[config.mk]
export PLATFORM = asap7
export DESIGN_NAME = hazard_stall_unit_flat
export DESIGN_NICKNAME = d
export VERILOG_FILES = /design/src/rtl/hazard_stall_unit_if.sv /design/src/rtl/hazard_stall_unit.sv /design/src/flat_wrapper.sv
export SDC_FILE = /design/constraint.sdc
export NUM_CORES = 1
export LEC_CHECK = 0
export ABC_AREA = 1
export BUFFER_PORTS_ARGS = -buffer_cell BUFx2_ASAP7_75t_R
export CORE_MARGIN = 1
export CORE_UTILIZATION = 48
export CORNER = TC
export CTS_BUF_LIST = BUFx4_ASAP7_75t_R BUFx8_ASAP7_75t_R
export DETAILED_ROUTE_END_ITERATION = 8
export HOLD_SLACK_MARGIN = 3.0
export PLACE_DENSITY = 0.8
export SLEW_MARGIN = 5
export SYNTH_ARGS = -nofsm -noshare
export SYNTH_HDL_FRONTEND = slang
export SYNTH_SLANG_ARGS = --single-unit
export TNS_END_PERCENT = 100
[constraint.sdc]
# times in ps, capacitances in fF
create_clock -name clk -period 200 [get_ports clk]
set_input_delay 10 -clock clk [delete_from_list [all_inputs] [get_ports clk]]
set_output_delay 10 -clock clk [all_outputs]
set_load 3 [all_outputs]
[src/rtl/hazard_stall_unit_if.sv]
// ID-stage hazard bundle: hazard inputs from ID/EX and stall/bubble controls back to the pipeline.
// Statistics ports exist only when HAZARD_STATS_EN is defined.
interface hazard_stall_unit_if;
    logic [4:0] rsId;
    logic [4:0] rtId;
    logic       useRsId;
    logic       useRtId;
    logic [4:0] fsId;
    logic [4:0] ftId;
    logic       useFsId;
    logic       useFtId;
    logic [4:0] rWEx;
    logic       memReadEx;
    logic       fpLoadEx;
    logic [1:0] fpOpEx;

    logic       pcWrite;
    logic       ifIdWrite;
    logic       idExWrite;
    logic       idExBubble;
    logic       exMemBubble;
    logic       fpBusy;
`ifdef HAZARD_STATS_EN
    logic [31:0] loadStallCnt;
    logic [31:0] fpStallCnt;
`endif

    modport master (
`ifdef HAZARD_STATS_EN
        input  loadStallCnt, fpStallCnt,
`endif
        output rsId, rtId, useRsId, useRtId, fsId, ftId, useFsId, useFtId,
        output rWEx, memReadEx, fpLoadEx, fpOpEx,
        input  pcWrite, ifIdWrite, idExWrite, idExBubble, exMemBubble, fpBusy
    );

    modport slave (
`ifdef HAZARD_STATS_EN
        output loadStallCnt, fpStallCnt,
`endif
        input  rsId, rtId, useRsId, useRtId, fsId, ftId, useFsId, useFtId,
        input  rWEx, memReadEx, fpLoadEx, fpOpEx,
        output pcWrite, ifIdWrite, idExWrite, idExBubble, exMemBubble, fpBusy
    );
endinterface

[src/rtl/hazard_stall_unit.sv]
// Load-use and multicycle-FP hazard controller driving PC, IF/ID, ID/EX and EX/MEM enables/bubbles.
// Optional stall statistics counters are built when HAZARD_STATS_EN is defined.
module hazard_stall_unit #(
    parameter int unsigned FP_ADD_LAT = 2,
    parameter int unsigned FP_MUL_LAT = 4,
    parameter int unsigned FP_DIV_LAT = 16,
    parameter int unsigned CNT_W      = 5
) (
    input  logic               clk,
    input  logic               rst_n,
    hazard_stall_unit_if.slave io_hz
);

    typedef enum logic [0:0] {StIdle, StFpBusy} state_e;

    localparam logic [CNT_W-1:0] CntOne = CNT_W'(1);

    state_e           r_state;
    logic [CNT_W-1:0] r_cnt;
    logic             r_fp_busy;

    logic [CNT_W-1:0] w_lat_m1;
    logic             w_fp_start;
    logic             w_busy_freeze;
    logic             w_int_hit;
    logic             w_fp_hit;
    logic             w_load_use;
    logic             w_load_bubble;
    logic             w_freeze;

    logic             w_pc_write;
    logic             w_if_id_write;
    logic             w_id_ex_write;
    logic             w_id_ex_bubble;
    logic             w_ex_mem_bubble;

    // Counter is loaded with lat-1: the start cycle itself is the first EX-occupancy cycle.
    always_comb begin
        w_lat_m1 = '0;
        unique case (io_hz.fpOpEx)
            2'b01:   w_lat_m1 = CNT_W'(FP_ADD_LAT - 1);
            2'b10:   w_lat_m1 = CNT_W'(FP_MUL_LAT - 1);
            2'b11:   w_lat_m1 = CNT_W'(FP_DIV_LAT - 1);
            default: w_lat_m1 = '0;
        endcase
    end

    assign w_fp_start = (r_state == StIdle) && (io_hz.fpOpEx != 2'b00) && (w_lat_m1 != '0);
    assign w_busy_freeze = (r_state == StFpBusy) && (r_cnt > CntOne);

    assign w_int_hit = io_hz.memReadEx && (io_hz.rWEx != 5'd0) &&
                       ((io_hz.useRsId && (io_hz.rsId == io_hz.rWEx)) ||
                        (io_hz.useRtId && (io_hz.rtId == io_hz.rWEx)));

    // FP register 0 is an ordinary register, so no zero exclusion on this path.
    assign w_fp_hit = io_hz.fpLoadEx &&
                      ((io_hz.useFsId && (io_hz.fsId == io_hz.rWEx)) ||
                       (io_hz.useFtId && (io_hz.ftId == io_hz.rWEx)));

    assign w_load_use    = w_int_hit || w_fp_hit;
    assign w_load_bubble = rst_n && (r_state == StIdle) && !w_fp_start && w_load_use;
    assign w_freeze      = rst_n && (w_fp_start || w_busy_freeze);

    always_comb begin
        w_pc_write      = 1'b1;
        w_if_id_write   = 1'b1;
        w_id_ex_write   = 1'b1;
        w_id_ex_bubble  = 1'b0;
        w_ex_mem_bubble = 1'b0;
        if (!rst_n) begin
            w_pc_write      = 1'b0;
            w_if_id_write   = 1'b0;
            w_id_ex_write   = 1'b1;
            w_id_ex_bubble  = 1'b1;
            w_ex_mem_bubble = 1'b1;
        end else if (w_freeze) begin
            w_pc_write      = 1'b0;
            w_if_id_write   = 1'b0;
            w_id_ex_write   = 1'b0;
            w_id_ex_bubble  = 1'b0;
            w_ex_mem_bubble = 1'b1;
        end else if (w_load_bubble) begin
            w_pc_write      = 1'b0;
            w_if_id_write   = 1'b0;
            w_id_ex_write   = 1'b1;
            w_id_ex_bubble  = 1'b1;
            w_ex_mem_bubble = 1'b0;
        end
    end

    always_ff @(posedge clk) begin
        if (!rst_n) begin
            r_state   <= StIdle;
            r_cnt     <= '0;
            r_fp_busy <= 1'b0;
        end else begin
            unique case (r_state)
                StIdle: begin
                    if (w_fp_start) begin
                        r_state   <= StFpBusy;
                        r_cnt     <= w_lat_m1;
                        r_fp_busy <= 1'b1;
                    end
                end
                StFpBusy: begin
                    // cnt==1 is the release cycle; fpOpEx here still belongs to the finishing op.
                    if (r_cnt > CntOne) begin
                        r_cnt <= r_cnt - CntOne;
                    end else begin
                        r_state   <= StIdle;
                        r_cnt     <= '0;
                        r_fp_busy <= 1'b0;
                    end
                end
                default: begin
                    r_state   <= StIdle;
                    r_cnt     <= '0;
                    r_fp_busy <= 1'b0;
                end
            endcase
        end
    end

    assign io_hz.pcWrite     = w_pc_write;
    assign io_hz.ifIdWrite   = w_if_id_write;
    assign io_hz.idExWrite   = w_id_ex_write;
    assign io_hz.idExBubble  = w_id_ex_bubble;
    assign io_hz.exMemBubble = w_ex_mem_bubble;
    assign io_hz.fpBusy      = r_fp_busy && rst_n;

`ifdef HAZARD_STATS_EN
    logic [31:0] r_load_stall_cnt;
    logic [31:0] r_fp_stall_cnt;

    always_ff @(posedge clk) begin
        if (!rst_n) begin
            r_load_stall_cnt <= '0;
            r_fp_stall_cnt   <= '0;
        end else begin
            if (w_load_bubble && (r_load_stall_cnt != 32'hFFFF_FFFF)) begin
                r_load_stall_cnt <= r_load_stall_cnt + 32'd1;
            end
            if (w_freeze && (r_fp_stall_cnt != 32'hFFFF_FFFF)) begin
                r_fp_stall_cnt <= r_fp_stall_cnt + 32'd1;
            end
        end
    end

    assign io_hz.loadStallCnt = r_load_stall_cnt;
    assign io_hz.fpStallCnt   = r_fp_stall_cnt;
`endif

endmodule

[src/flat_wrapper.sv]
// flat-port wrapper written by rule: the top's interface ports become plain ports
module hazard_stall_unit_flat 
#(
    parameter int unsigned FP_ADD_LAT = 2,
    parameter int unsigned FP_MUL_LAT = 4,
    parameter int unsigned FP_DIV_LAT = 16,
    parameter int unsigned CNT_W      = 5
)
  (clk, rst_n, io_hz_rsId, io_hz_rtId, io_hz_useRsId, io_hz_useRtId, io_hz_fsId, io_hz_ftId, io_hz_useFsId, io_hz_useFtId, io_hz_rWEx, io_hz_memReadEx, io_hz_fpLoadEx, io_hz_fpOpEx, io_hz_pcWrite, io_hz_ifIdWrite, io_hz_idExWrite, io_hz_idExBubble, io_hz_exMemBubble, io_hz_fpBusy);
  hazard_stall_unit_if io_hz_i ();
  input  logic clk;
  input  logic rst_n;
  input wire logic [$bits(io_hz_i.rsId)-1:0] io_hz_rsId;
  input wire logic [$bits(io_hz_i.rtId)-1:0] io_hz_rtId;
  input wire logic [$bits(io_hz_i.useRsId)-1:0] io_hz_useRsId;
  input wire logic [$bits(io_hz_i.useRtId)-1:0] io_hz_useRtId;
  input wire logic [$bits(io_hz_i.fsId)-1:0] io_hz_fsId;
  input wire logic [$bits(io_hz_i.ftId)-1:0] io_hz_ftId;
  input wire logic [$bits(io_hz_i.useFsId)-1:0] io_hz_useFsId;
  input wire logic [$bits(io_hz_i.useFtId)-1:0] io_hz_useFtId;
  input wire logic [$bits(io_hz_i.rWEx)-1:0] io_hz_rWEx;
  input wire logic [$bits(io_hz_i.memReadEx)-1:0] io_hz_memReadEx;
  input wire logic [$bits(io_hz_i.fpLoadEx)-1:0] io_hz_fpLoadEx;
  input wire logic [$bits(io_hz_i.fpOpEx)-1:0] io_hz_fpOpEx;
  output wire logic [$bits(io_hz_i.pcWrite)-1:0] io_hz_pcWrite;
  output wire logic [$bits(io_hz_i.ifIdWrite)-1:0] io_hz_ifIdWrite;
  output wire logic [$bits(io_hz_i.idExWrite)-1:0] io_hz_idExWrite;
  output wire logic [$bits(io_hz_i.idExBubble)-1:0] io_hz_idExBubble;
  output wire logic [$bits(io_hz_i.exMemBubble)-1:0] io_hz_exMemBubble;
  output wire logic [$bits(io_hz_i.fpBusy)-1:0] io_hz_fpBusy;
  assign io_hz_i.rsId = io_hz_rsId;
  assign io_hz_i.rtId = io_hz_rtId;
  assign io_hz_i.useRsId = io_hz_useRsId;
  assign io_hz_i.useRtId = io_hz_useRtId;
  assign io_hz_i.fsId = io_hz_fsId;
  assign io_hz_i.ftId = io_hz_ftId;
  assign io_hz_i.useFsId = io_hz_useFsId;
  assign io_hz_i.useFtId = io_hz_useFtId;
  assign io_hz_i.rWEx = io_hz_rWEx;
  assign io_hz_i.memReadEx = io_hz_memReadEx;
  assign io_hz_i.fpLoadEx = io_hz_fpLoadEx;
  assign io_hz_i.fpOpEx = io_hz_fpOpEx;
  assign io_hz_pcWrite = io_hz_i.pcWrite;
  assign io_hz_ifIdWrite = io_hz_i.ifIdWrite;
  assign io_hz_idExWrite = io_hz_i.idExWrite;
  assign io_hz_idExBubble = io_hz_i.idExBubble;
  assign io_hz_exMemBubble = io_hz_i.exMemBubble;
  assign io_hz_fpBusy = io_hz_i.fpBusy;
  hazard_stall_unit #(.FP_ADD_LAT(FP_ADD_LAT), .FP_MUL_LAT(FP_MUL_LAT), .FP_DIV_LAT(FP_DIV_LAT), .CNT_W(CNT_W)) u_core (.clk(clk), .rst_n(rst_n), .io_hz(io_hz_i));
endmodule
[asap7_excerpts/config.mk]
# Some lines of asap7/config.mk
# A value set with ?= is a default, which the design's own settings replace.
export DONT_USE_CELLS          = *x1p*_ASAP7* *xp*_ASAP7*
export DONT_USE_CELLS          += SDF* ICG*
export IO_PLACER_H             ?= M4
export IO_PLACER_V             ?= M5
export PLACE_DENSITY ?= 0.60
export MIN_ROUTING_LAYER       ?= M2
export MIN_CLK_ROUTING_LAYER   ?= M4
export MAX_ROUTING_LAYER       ?= M7
[asap7_excerpts/tech.lef]
# Some lines of asap7/lef/asap7_tech_1x_201209.lef
LAYER M1
  TYPE ROUTING ;
  DIRECTION VERTICAL ;
  PITCH 0.036 ;
  WIDTH 0.018 ;
END M1
LAYER M2
  TYPE ROUTING ;
  DIRECTION HORIZONTAL ;
  WIDTH 0.018 ;
  PITCH 0.045 0.036 ;
END M2
LAYER M3
  TYPE ROUTING ;
  DIRECTION VERTICAL ;
  PITCH 0.036 ;
  WIDTH 0.018 ;
END M3
LAYER M4
  TYPE ROUTING ;
  DIRECTION HORIZONTAL ;
  PITCH 0.048 ;
  WIDTH 0.024 ;
END M4
LAYER M5
  TYPE ROUTING ;
  DIRECTION VERTICAL ;
  PITCH 0.048 ;
  WIDTH 0.024 ;
END M5
LAYER M6
  TYPE ROUTING ;
  DIRECTION HORIZONTAL ;
  PITCH 0.064 ;
  WIDTH 0.032 ;
END M6
LAYER M7
  TYPE ROUTING ;
  DIRECTION VERTICAL ;
  PITCH 0.064 ;
  WIDTH 0.032 ;
  TYPE ROUTING ;
  DIRECTION VERTICAL ;
END M7
# Some lines of asap7/lef/asap7sc7p5t_28_R_1x_220121a.lef
SITE asap7sc7p5t
  CLASS CORE ;
  SIZE 0.054 BY 0.270 ;
END asap7sc7p5t
[asap7_excerpts/setRC.tcl]
# Some lines of asap7/setRC.tcl
# kohm/um and fF/um, for estimates until the routed wires are extracted.
set_layer_rc -layer M2 -resistance 4.62311E-02 -capacitance 1.84542E-01
set_layer_rc -layer M3 -resistance 3.63251E-02 -capacitance 1.53955E-01
set_layer_rc -layer M4 -resistance 2.03083E-02 -capacitance 1.89434E-01
set_layer_rc -layer M5 -resistance 1.93005E-02 -capacitance 1.71593E-01
set_layer_rc -layer M6 -resistance 1.18619E-02 -capacitance 1.76146E-01
set_layer_rc -layer M7 -resistance 1.25311E-02 -capacitance 1.47030E-01
set_wire_rc -signal -resistance 3.23151E-02 -capacitance 1.73323E-01
set_wire_rc -clock -resistance 5.13971E-02 -capacitance 1.44549E-01
[asap7_excerpts/cells.lib]
/* Parts of the Liberty data used for synthesis and timing (excerpt, values as in the source). It
   holds, for a selection of cell families, the type with the most total area after synthesis. Some
   cells of the worst setup path after synthesis are included. Delay tables are given for some arcs
   of that path. Further tables are examples, with their first few index points only. Units and
   nominal conditions, the same in each file, are given once. Everything else is left out. */
/* asap7/lib/NLDM/asap7sc7p5t_SEQ_RVT_TT_nldm_220123.lib */
library (asap7sc7p5t_SEQ_RVT_TT_nldm_220123) {
  delay_model : table_lookup;
  capacitive_load_unit (1,ff);
  leakage_power_unit : "1pW";
  time_unit : "1ps";
  voltage_unit : "1V";
  input_threshold_pct_fall : 50;
  input_threshold_pct_rise : 50;
  nom_temperature : 25;
  nom_voltage : 0.7;
  output_threshold_pct_fall : 50;
  output_threshold_pct_rise : 50;
  slew_lower_threshold_pct_fall : 10;
  slew_lower_threshold_pct_rise : 10;
  slew_upper_threshold_pct_fall : 90;
  slew_upper_threshold_pct_rise : 90;
  operating_conditions (PVT_0P7V_25C) {
    process : 1;
    temperature : 25;
    voltage : 0.7;
  }
  cell (DFFHQNx1_ASAP7_75t_R) {
    area : 0.2916;
    leakage_power () {
      value : 229.737;
    }
    pin (QN) {
      direction : output;
      function : "IQN";
      max_capacitance : 46.08;
    }
    pin (CLK) {
      direction : input;
      capacitance : 0.474736;
    }
    pin (D) {
      direction : input;
      capacitance : 0.558822;
    }
    ff (IQN,IQNN) {
      clocked_on : "CLK";
      next_state : "!D";
    }
  }
}
/* asap7/lib/NLDM/asap7sc7p5t_SIMPLE_RVT_TT_nldm_211120.lib.gz */
library (asap7sc7p5t_SIMPLE_RVT_TT_nldm_211120) {
  lu_table_template (delay_template_7x7_x1) {
    variable_1 : input_net_transition;
    variable_2 : total_output_net_capacitance;
  }
  power_lut_template (power_template_7x7_x1) {
    variable_1 : input_transition_time;
    variable_2 : total_output_net_capacitance;
  }
  cell (AND4x1_ASAP7_75t_R) {
    area : 0.10206;
    pin (Y) {
      direction : output;
      function : "(A * B * C * D)";
      max_capacitance : 46.08;
      timing () {
        related_pin : "A";
        timing_sense : positive_unate;
        timing_type : combinational;
        cell_rise (delay_template_7x7_x1) {
          index_1 ("5, 10, 20, 40, 80, 160, 320");
          index_2 ("0.72, 1.44, 2.88, 5.76, 11.52, 23.04, 46.08");
          values ( \
            "26.4162, 30.5538, 37.5555, 49.8117, 72.9478, 118.481, 209.32", \
            "27.5484, 31.7214, 38.6715, 50.9295, 74.0567, 119.622, 210.427", \
            "30.1695, 34.3027, 41.2806, 53.5437, 76.6847, 122.23, 213.064", \
            "35.3455, 39.5415, 46.5247, 58.8428, 82.0134, 127.564, 218.403", \
            "42.5399, 46.7576, 53.8977, 66.5194, 89.9489, 135.52, 226.378", \
            "53.2209, 57.5079, 64.6794, 77.1649, 100.572, 146.763, 237.737", \
            "67.9885, 72.8673, 80.2046, 92.7084, 116.077, 162.231, 253.796" \
          );
        }
      }
    }
    pin (A) {
      direction : input;
      capacitance : 0.59462;
    }
    pin (B) {
      direction : input;
      capacitance : 0.552521;
    }
    pin (C) {
      direction : input;
      capacitance : 0.549304;
    }
    pin (D) {
      direction : input;
      capacitance : 0.567779;
    }
  }
  cell (NAND2x1_ASAP7_75t_R) {
    area : 0.08748;
    leakage_power () {
      value : 91.2355;
    }
    pin (Y) {
      direction : output;
      function : "(!A) + (!B)";
      max_capacitance : 46.08;
    }
    pin (A) {
      direction : input;
      capacitance : 0.990183;
    }
    pin (B) {
      direction : input;
      capacitance : 0.990331;
    }
  }
  cell (NOR2x1_ASAP7_75t_R) {
    area : 0.08748;
    leakage_power () {
      value : 82.0628;
    }
    pin (Y) {
      direction : output;
      function : "(!A * !B)";
      max_capacitance : 46.08;
    }
    pin (A) {
      direction : input;
      capacitance : 1.00136;
    }
    pin (B) {
      direction : input;
      capacitance : 1.01718;
    }
  }
  cell (OR3x2_ASAP7_75t_R) {
    area : 0.10206;
    pin (Y) {
      direction : output;
      function : "(A) + (B) + (C)";
      max_capacitance : 92.16;
      timing () {
        related_pin : "A";
        timing_sense : positive_unate;
        timing_type : combinational;
        cell_fall (delay_template_7x7_x1) {
          index_1 ("5, 10, 20, 40, 80, 160, 320");
          index_2 ("1.44, 2.88, 5.76, 11.52, 23.04, 46.08, 92.16");
          values ( \
            "32.7039, 36.8597, 43.4766, 54.4898, 74.2525, 112.086, 187.126", \
            "33.7631, 37.9103, 44.5326, 55.5677, 75.3461, 113.181, 188.191", \
            "36.3587, 40.5017, 47.1283, 58.1856, 77.9579, 115.821, 190.845", \
            "42.4764, 46.6006, 53.2146, 64.2504, 84.0302, 121.874, 196.896", \
            "52.5045, 56.7362, 63.5344, 74.794, 94.5942, 132.389, 207.349", \
            "66.9713, 71.4375, 78.422, 89.8172, 109.93, 147.933, 222.669", \
            "87.2224, 92.1889, 99.6189, 111.441, 131.646, 169.746, 245.161" \
          );
        }
      }
    }
    pin (A) {
      direction : input;
      capacitance : 0.59146;
    }
    pin (B) {
      direction : input;
      capacitance : 0.551112;
    }
    pin (C) {
      direction : input;
      capacitance : 0.58047;
    }
  }
  cell (XNOR2x2_ASAP7_75t_R) {
    area : 0.16038;
    leakage_power () {
      value : 236.537;
    }
    pin (Y) {
      direction : output;
      function : "(A * B) + (!A * !B)";
      max_capacitance : 92.16;
      internal_power () {
        related_pin : "B";
        when : "!A";
        rise_power (power_template_7x7_x1) {
          index_1 ("5, 10, 20");
          index_2 ("1.44, 2.88");
          values ( \
            "0.489691, 0.497529", \
            "0.485732, 0.493245", \
            "0.479902, 0.487415" \
          );
        }
      }
    }
    pin (A) {
      direction : input;
      capacitance : 0.972655;
    }
    pin (B) {
      direction : input;
      capacitance : 0.940348;
    }
  }
}
## After elaboration in Yosys (flattened, before gate mapping)

Cells that the tools add are included.

| word-level totals | value |
|---|---|
| register bits | 7 |
| bits of input ports | 35 |
| output and inout bits | 6 |

| cells by class | value |
|---|---|
| $add $sub $neg | 1 |
| magnitude comparators | 1 |
| eq/ne operators | 9 |
| mux-type cells | 20 |
| bitwise operators | 1 |
| reductions and logical operators | 24 |

Operator list:

| cell | count |
|---|---|
| equality test 5 bit | 4 |
| logical AND 1 bit | 15 |
| 2-to-1 mux 1 bit | 14 |
| one-hot mux 4 bit (3 select lines) | 1 |
| 2-to-1 mux 5 bit | 2 |
| one-hot mux 5 bit (2 select lines) | 1 |
| nonzero test 5 bit | 2 |
| greater-than comparator 5 x 1 -> 1 bit (second input constant) | 1 |
| subtractor 5 x 1 -> 5 bit (second input constant) | 1 |
| equality test 2 bit (second input constant) | 2 |
| logical OR 1 bit | 4 |
| one-hot mux 1 bit (2 select lines) | 2 |
| equality test 2 x 1 -> 1 bit (second input constant) | 1 |
| != test 2 x 1 -> 1 bit (second input constant) | 1 |
| != test 2 bit (second input constant) | 1 |
| AND reduction 2 bit | 1 |
| nonzero test 2 bit | 1 |
| logical NOT 1 bit | 1 |
| inverter 1 bit | 1 |

## Longest topological paths before layout

| depth | value |
|---|---|
| depth in word-level cells | 10 |
| mapped depth | 9 |
| depth with buffers taken out | 7 |

## Worst setup path after synthesis

OpenSTA, ideal clock, no wires.

| path | value |
|---|---|
| kind | reg2out |
| start | register u_core.r_cnt[2] |
| end | output port io_hz_pcWrite |
| arrival | 241.9 ps |
| slack | -51.9 ps |
| cell stages (with the launch flop) | 6 |
| cell sequence | DFFHQNx1 AND4x1 NOR2x1 OR3x2 AOI21x1 BUFx2 |

| between the ends | value |
|---|---|
| word-level cells in the longest chain between the ends | 6 |

RTL lines:

| element | RTL line | text |
|---|---|---|
| start: declaration | hazard_stall_unit.sv:19 | `logic [CNT_W-1:0] r_cnt;` |
| start signal: assignment | hazard_stall_unit.sv:101 | `r_cnt <= w_lat_m1;` |
| start signal: assignment | hazard_stall_unit.sv:108 | `r_cnt <= r_cnt - CntOne;` |
| greater-than comparator 5 x 1 -> 1 bit | hazard_stall_unit.sv:49 | `assign w_busy_freeze = (r_state == StFpBusy) && (r_cnt > CntOne);` |
| logical AND 1 bit | hazard_stall_unit.sv:49 |  |
| logical OR 1 bit | hazard_stall_unit.sv:62 | `assign w_freeze = rst_n && (w_fp_start \|\| w_busy_freeze);` |
| logical AND 1 bit | hazard_stall_unit.sv:62 |  |
| 2-to-1 mux 1 bit (2 in a row) | n/a |  |
| end: declaration | flat_wrapper.sv:25 | `output wire logic [$bits(io_hz_i.pcWrite)-1:0] io_hz_pcWrite;` |

Every way passes these cells.

## Worst setup path after layout

| path | value |
|---|---|
| start | register u_core.r_cnt[2] |
| end | output port io_hz_ifIdWrite |

| between the ends | value |
|---|---|
| word-level cells in the longest chain between the ends | 6 |

RTL lines:

| element | RTL line | text |
|---|---|---|
| greater-than comparator 5 x 1 -> 1 bit | hazard_stall_unit.sv:49 |  |
| logical AND 1 bit | hazard_stall_unit.sv:49 |  |
| logical OR 1 bit | hazard_stall_unit.sv:62 |  |
| logical AND 1 bit | hazard_stall_unit.sv:62 |  |
| 2-to-1 mux 1 bit | hazard_stall_unit.sv:76 | `end else if (w_freeze) begin` |
| 2-to-1 mux 1 bit | hazard_stall_unit.sv:70 | `if (!rst_n) begin` |
| end: declaration | flat_wrapper.sv:26 | `output wire logic [$bits(io_hz_i.ifIdWrite)-1:0] io_hz_ifIdWrite;` |

Every way passes these cells.

## Cells and area after synthesis, for the excerpt's cell types

Cells by type:

| library cell | count | area (um^2) |
|---|---|---|
| XNOR2x2 | 20 | 3.208 |
| DFFHQNx1 | 7 | 2.041 |
| NAND2x1 | 16 | 1.400 |
| NOR2x1 | 14 | 1.225 |
| AND4x1 | 1 | 0.102 |
| OR3x2 | 1 | 0.102 |
| other types (17) | 68 | 7.042 |
| total | 127 | 15.119 |

## Slew, load and delay along the worst setup path after synthesis

OpenSTA, ideal clock, no wires.

| start of the path | value |
|---|---|
| kind | reg2out |
| clock arrival at the launching flip-flop | 0.0 ps |

Arcs:

| library cell | pins | edges | slew at the input (ps) | load (fF) | cell delay (ps) | output arrival (ps) |
|---|---|---|---|---|---|---|
| DFFHQNx1 | CLK to QN | rise to rise | 0.0 | 3.56 | 61.1 | 61.1 |
| AND4x1 | A to Y | rise to rise | 42.8 | 1.02 | 37.6 | 98.7 |
| NOR2x1 | B to Y | rise to fall | 17.8 | 6.88 | 32.2 | 130.9 |
| OR3x2 | A to Y | fall to fall | 51.5 | 4.13 | 52.4 | 183.3 |
| AOI21x1 | B to Y | fall to rise | 24.3 | 3.53 | 27.5 | 210.8 |
| BUFx2 | A to Y | rise to rise | 39.1 | 3.00 | 31.1 | 241.9 |

| at the end point | value |
|---|---|
| arrival | 241.9 ps |
| data required time | 190.0 ps |
| slack | -51.9 ps |

==> load_flow_metrics.sql <==
INSERT INTO impl_metrics (metric_group, metric, value, unit) VALUES
('clocking', 'number_of_clock_buffers_inserted_by_tritoncts', '3', ''),
('synth', 'synth_top_area_share', '21.2', '%'),
('min_path', 'hold_class', 'in -> reg', ''),
('drt', 'dr_total_vias', '1152', ''),
('setup_path', 'crit_start', 'u_core.r_cnt[2]$_SDFFE_PN0P_', ''),
('sta', 'rsz_0062_raised_after_global_routing', 'yes', ''),
('setup_path', 'regToRegSetupSlack', '6', 'ps'),
('global_route', 'grt_pass1_wl', '503', 'µm'),
('power_and_ir_drop', 'power.density', '10800', 'nW/µm²'),
('run_status', 'run_status', 'complete, but fails checks', ''),
('setup_path', 'critical_path.startpoint_type', 'flip-flop', ''),
('setup_path', 'worst-setup-path-type', 'reg -> out', ''),
('clocking', 'cts_root_buffer', 'BUFx4_ASAP7_75t_R', ''),
('run_status', 'violated_checks', 'setup timing', ''),
('synth', 'synthCells', '127', ''),
('sta', 'postLayoutSetupSlackWorst', '-51.0', 'ps'),
('power_and_ir_drop', 'total_leakage_power', '17.2', 'nW'),
('floorplan', 'die_x', '7.61', 'µm'),
('finish', 'flow.area_growth_from_synthesis', '39.3', '%'),
('floorplan', 'fp.dieArea', '57.9', 'µm²'),
('synth', 'number_of_distinct_library_cells_after_synthesis', '23', ''),
('clocking', 'tritoncts_num_sinks', '7', ''),
('finish', 'mostFrequentLayoutCells', 'BUFx2_ASAP7_75t_R (37), XNOR2x2_ASAP7_75t_R (20), BUFx3_ASAP7_75t_R (16)', ''),
('min_path', 'hold_crit_start', 'io_hz_fpOpEx[1]', ''),
('floorplan', 'start_util', '50.3', '%'),
('drt', 'drt_pre_antenna_iters', '2', ''),
('global_route', 'grt_max_degree', '8', ''),
('clocking', 'cts-root-to-sink-buffers', '2', ''),
('placed_design', 'dpl-instance-area', '19.5', 'µm²'),
('power_and_ir_drop', 'max-vdd-ir-drop', '8.52', 'mV'),
('sta', 'post-route-min-period', '251', 'ps'),
('drt', 'detail_route.wirelength', '298', 'µm'),
('sta', 'timing_max_transition_violations_final', '0', ''),
('setup_path', 'reg2regPathDepth', '7', ''),
('finish', 'post_route_cells_drive_above_1_share', '56.4', '%'),
('synth', 'synth_area_leaders', 'XNOR2x2_ASAP7_75t_R (21%), DFFHQNx1_ASAP7_75t_R (14%), NAND2x1_ASAP7_75t_R (9.3%)', ''),
('drt', 'via_per_inst', '5.21', ''),
('min_path', 'holdPathEnd', 'u_core.r_cnt[1]$_SDFFE_PN0P_', ''),
('synth', 'yosysTopAreaCell', 'XNOR2x2_ASAP7_75t_R', ''),
('clocking', 'h-tree-depth', '1', ''),
('synth', 'synth_seq_cells', '7', ''),
('finish', 'final_common_cell', 'BUFx2_ASAP7_75t_R', ''),
('sta', 'finalSetupViolCount', '5', ''),
('placed_design', 'place.gp.congestion', '0.488', ''),
('drt', 'remaining_drc_errors', '0', ''),
('flow_run', 'cap_viol_max_count', '0', ''),
('placed_design', 'detailedPlacementHpwl', '266', 'µm'),
('drt', 'initialDrtViolationCount', '2', ''),
('placed_design', 'port_buffers', '40', ''),
('synth', 'yosysSeqAreaShare', '13.5', '%'),
('synth', 'async_flop_share', '0', '%'),
('min_path', 'worst_hold_path.num_cells', '4', ''),
('finish', 'final_cell_area', '21.1', 'µm²'),
('synth', 'synth_nets', '162', ''),
('synth', 'yosys_warnings', '1', ''),
('setup_path', 'timing.rr.end', 'u_core.r_cnt[1]$_SDFFE_PN0P_', ''),
('setup_path', 'worstPathRequired', '190', 'ps'),
('global_route', 'grt_pass1_vias', '1269', ''),
('sta', 'final_hold_vio_count', '0', ''),
('synth', 'syn_area_per_cell', '0.119', 'µm²'),
('setup_path', 'critical_path.endpoint_type', 'output port', ''),
('finish', 'insertedDiodeCount', '0', ''),
('setup_path', 'crit-reg2reg-launch', 'u_core.r_cnt[2]$_SDFFE_PN0P_', ''),
('sta', 'fin_skew', '1.22', 'ps'),
('sta', 'timing_worst_slew_pin_value', '40.5', 'ps'),
('power_and_ir_drop', 'total_power', '0.000227', 'W'),
('setup_path', 'cp_max_fo', '3', ''),
('placed_design', 'place_ws', '-6.43', 'ps'),
('clocking', 'tritoncts', 'done', ''),
('floorplan', 'top_level_ports', '41', ''),
('floorplan', 'core_area', '30.0', 'µm²');
## where the power goes
group | total [W] | internal, W | switching [W]
logic | 0.000124 | 0.0000671 | 0.0000573
clock network | 0.0000521 | 0.0000355 | 0.0000166
registers | 0.0000506 | 0.0000475 | 0.00000304
## worst max-delay path, cell delays in order (launching register included)
cell	delay, ps
DFFHQNx1_ASAP7_75t_R	55
AND4x1_ASAP7_75t_R	39
NOR2x2_ASAP7_75t_R	18
OR3x2_ASAP7_75t_R	38
AOI21x1_ASAP7_75t_R	19
BUFx3_ASAP7_75t_R	24
## cells in the mapped netlist (2+ instances only)
library cell,count
NOR3x1_ASAP7_75t_R,4
INVx1_ASAP7_75t_R,16
AOI221x1_ASAP7_75t_R,2
BUFx3_ASAP7_75t_R,4
NAND2x1_ASAP7_75t_R,16
AND2x2_ASAP7_75t_R,3
AO21x1_ASAP7_75t_R,5
AOI21x1_ASAP7_75t_R,5
BUFx2_ASAP7_75t_R,2
BUFx6f_ASAP7_75t_R,2
DFFHQNx1_ASAP7_75t_R,7
OR3x1_ASAP7_75t_R,2
AND3x1_ASAP7_75t_R,4
NAND3x1_ASAP7_75t_R,2
XNOR2x2_ASAP7_75t_R,20
XOR2x2_ASAP7_75t_R,8
OAI21x1_ASAP7_75t_R,6
NOR2x1_ASAP7_75t_R,14
## cells by family after synthesis
logic type | synth area share [%]
compound gates | 15.7
xor+xnor | 29.7
simple gates | 31.2
flops | 13.5
buf+inv | 9.84
## metal layers
metal / vias to the layer above / track usage [%] / routed length, µm
M5: 0 / 2.67 / 17
M2: 567 / 11.9 / 97
M4: 20 / 3.32 / 30
M7: - / 0 / 0
M6: 0 / 0 / 0
M1: 504 / - / -
M3: 61 / 14.5 / 153
## how the worst max path moves through the flow
stage | slack [ps] | depth (start not counted) | to
floorplan | -42 | 7 | io_hz_pcWrite
global placement | -3 | 5 | io_hz_ifIdWrite
detailed placement | -6 | 5 | io_hz_ifIdWrite
CTS | -48 | 5 | io_hz_ifIdWrite
global route | -58 | 5 | io_hz_ifIdWrite
finish | -51 | 5 | io_hz_ifIdWrite
## final cells by class
| cell class | instances | area [µm²] |
|---|---|---|
| Multi-Input combinational cell | 96 | 11.8 |
| Fill cell | 146 | 8.98 |
| Timing Repair Buffer | 58 | 4.83 |
| Sequential cell | 7 | 2.04 |
| Tap cell | 40 | 1.17 |
| Inverter | 16 | 0.787 |
| Clock buffer | 4 | 0.408 |
## stage by stage
| step | TNS [ps] | hold WS, ps |
|---|---|---|
| 6_report | -197 | 7.80 |
| 3_5_place_dp | -15.7 | 40.9 |
| 5_1_grt | -230 | 7.97 |
| 2_1_floorplan | -56.3 | 17.0 |
| 4_1_cts | -212 | 7.71 |
| 3_3_place_gp | -6.66 | 40.1 |
## timing repair
item                                    4_1_cts  5_1_grt
cloned                                        0        0
resized for setup                             8       11
pin swaps                                     4        4
hold buffers                                  2        0
setup buffers                                 4        2
endpoints found under the setup margin        6        6
hold endpoints to repair                      3        0
## flip-flops by register name, indices dropped and copies added, names as in the netlist
signal,cells
u_core.r_cnt,5
u_core.r_fp_busy,1
u_core.r_state,1
No activity file was read; power rests on OpenSTA's default activity.
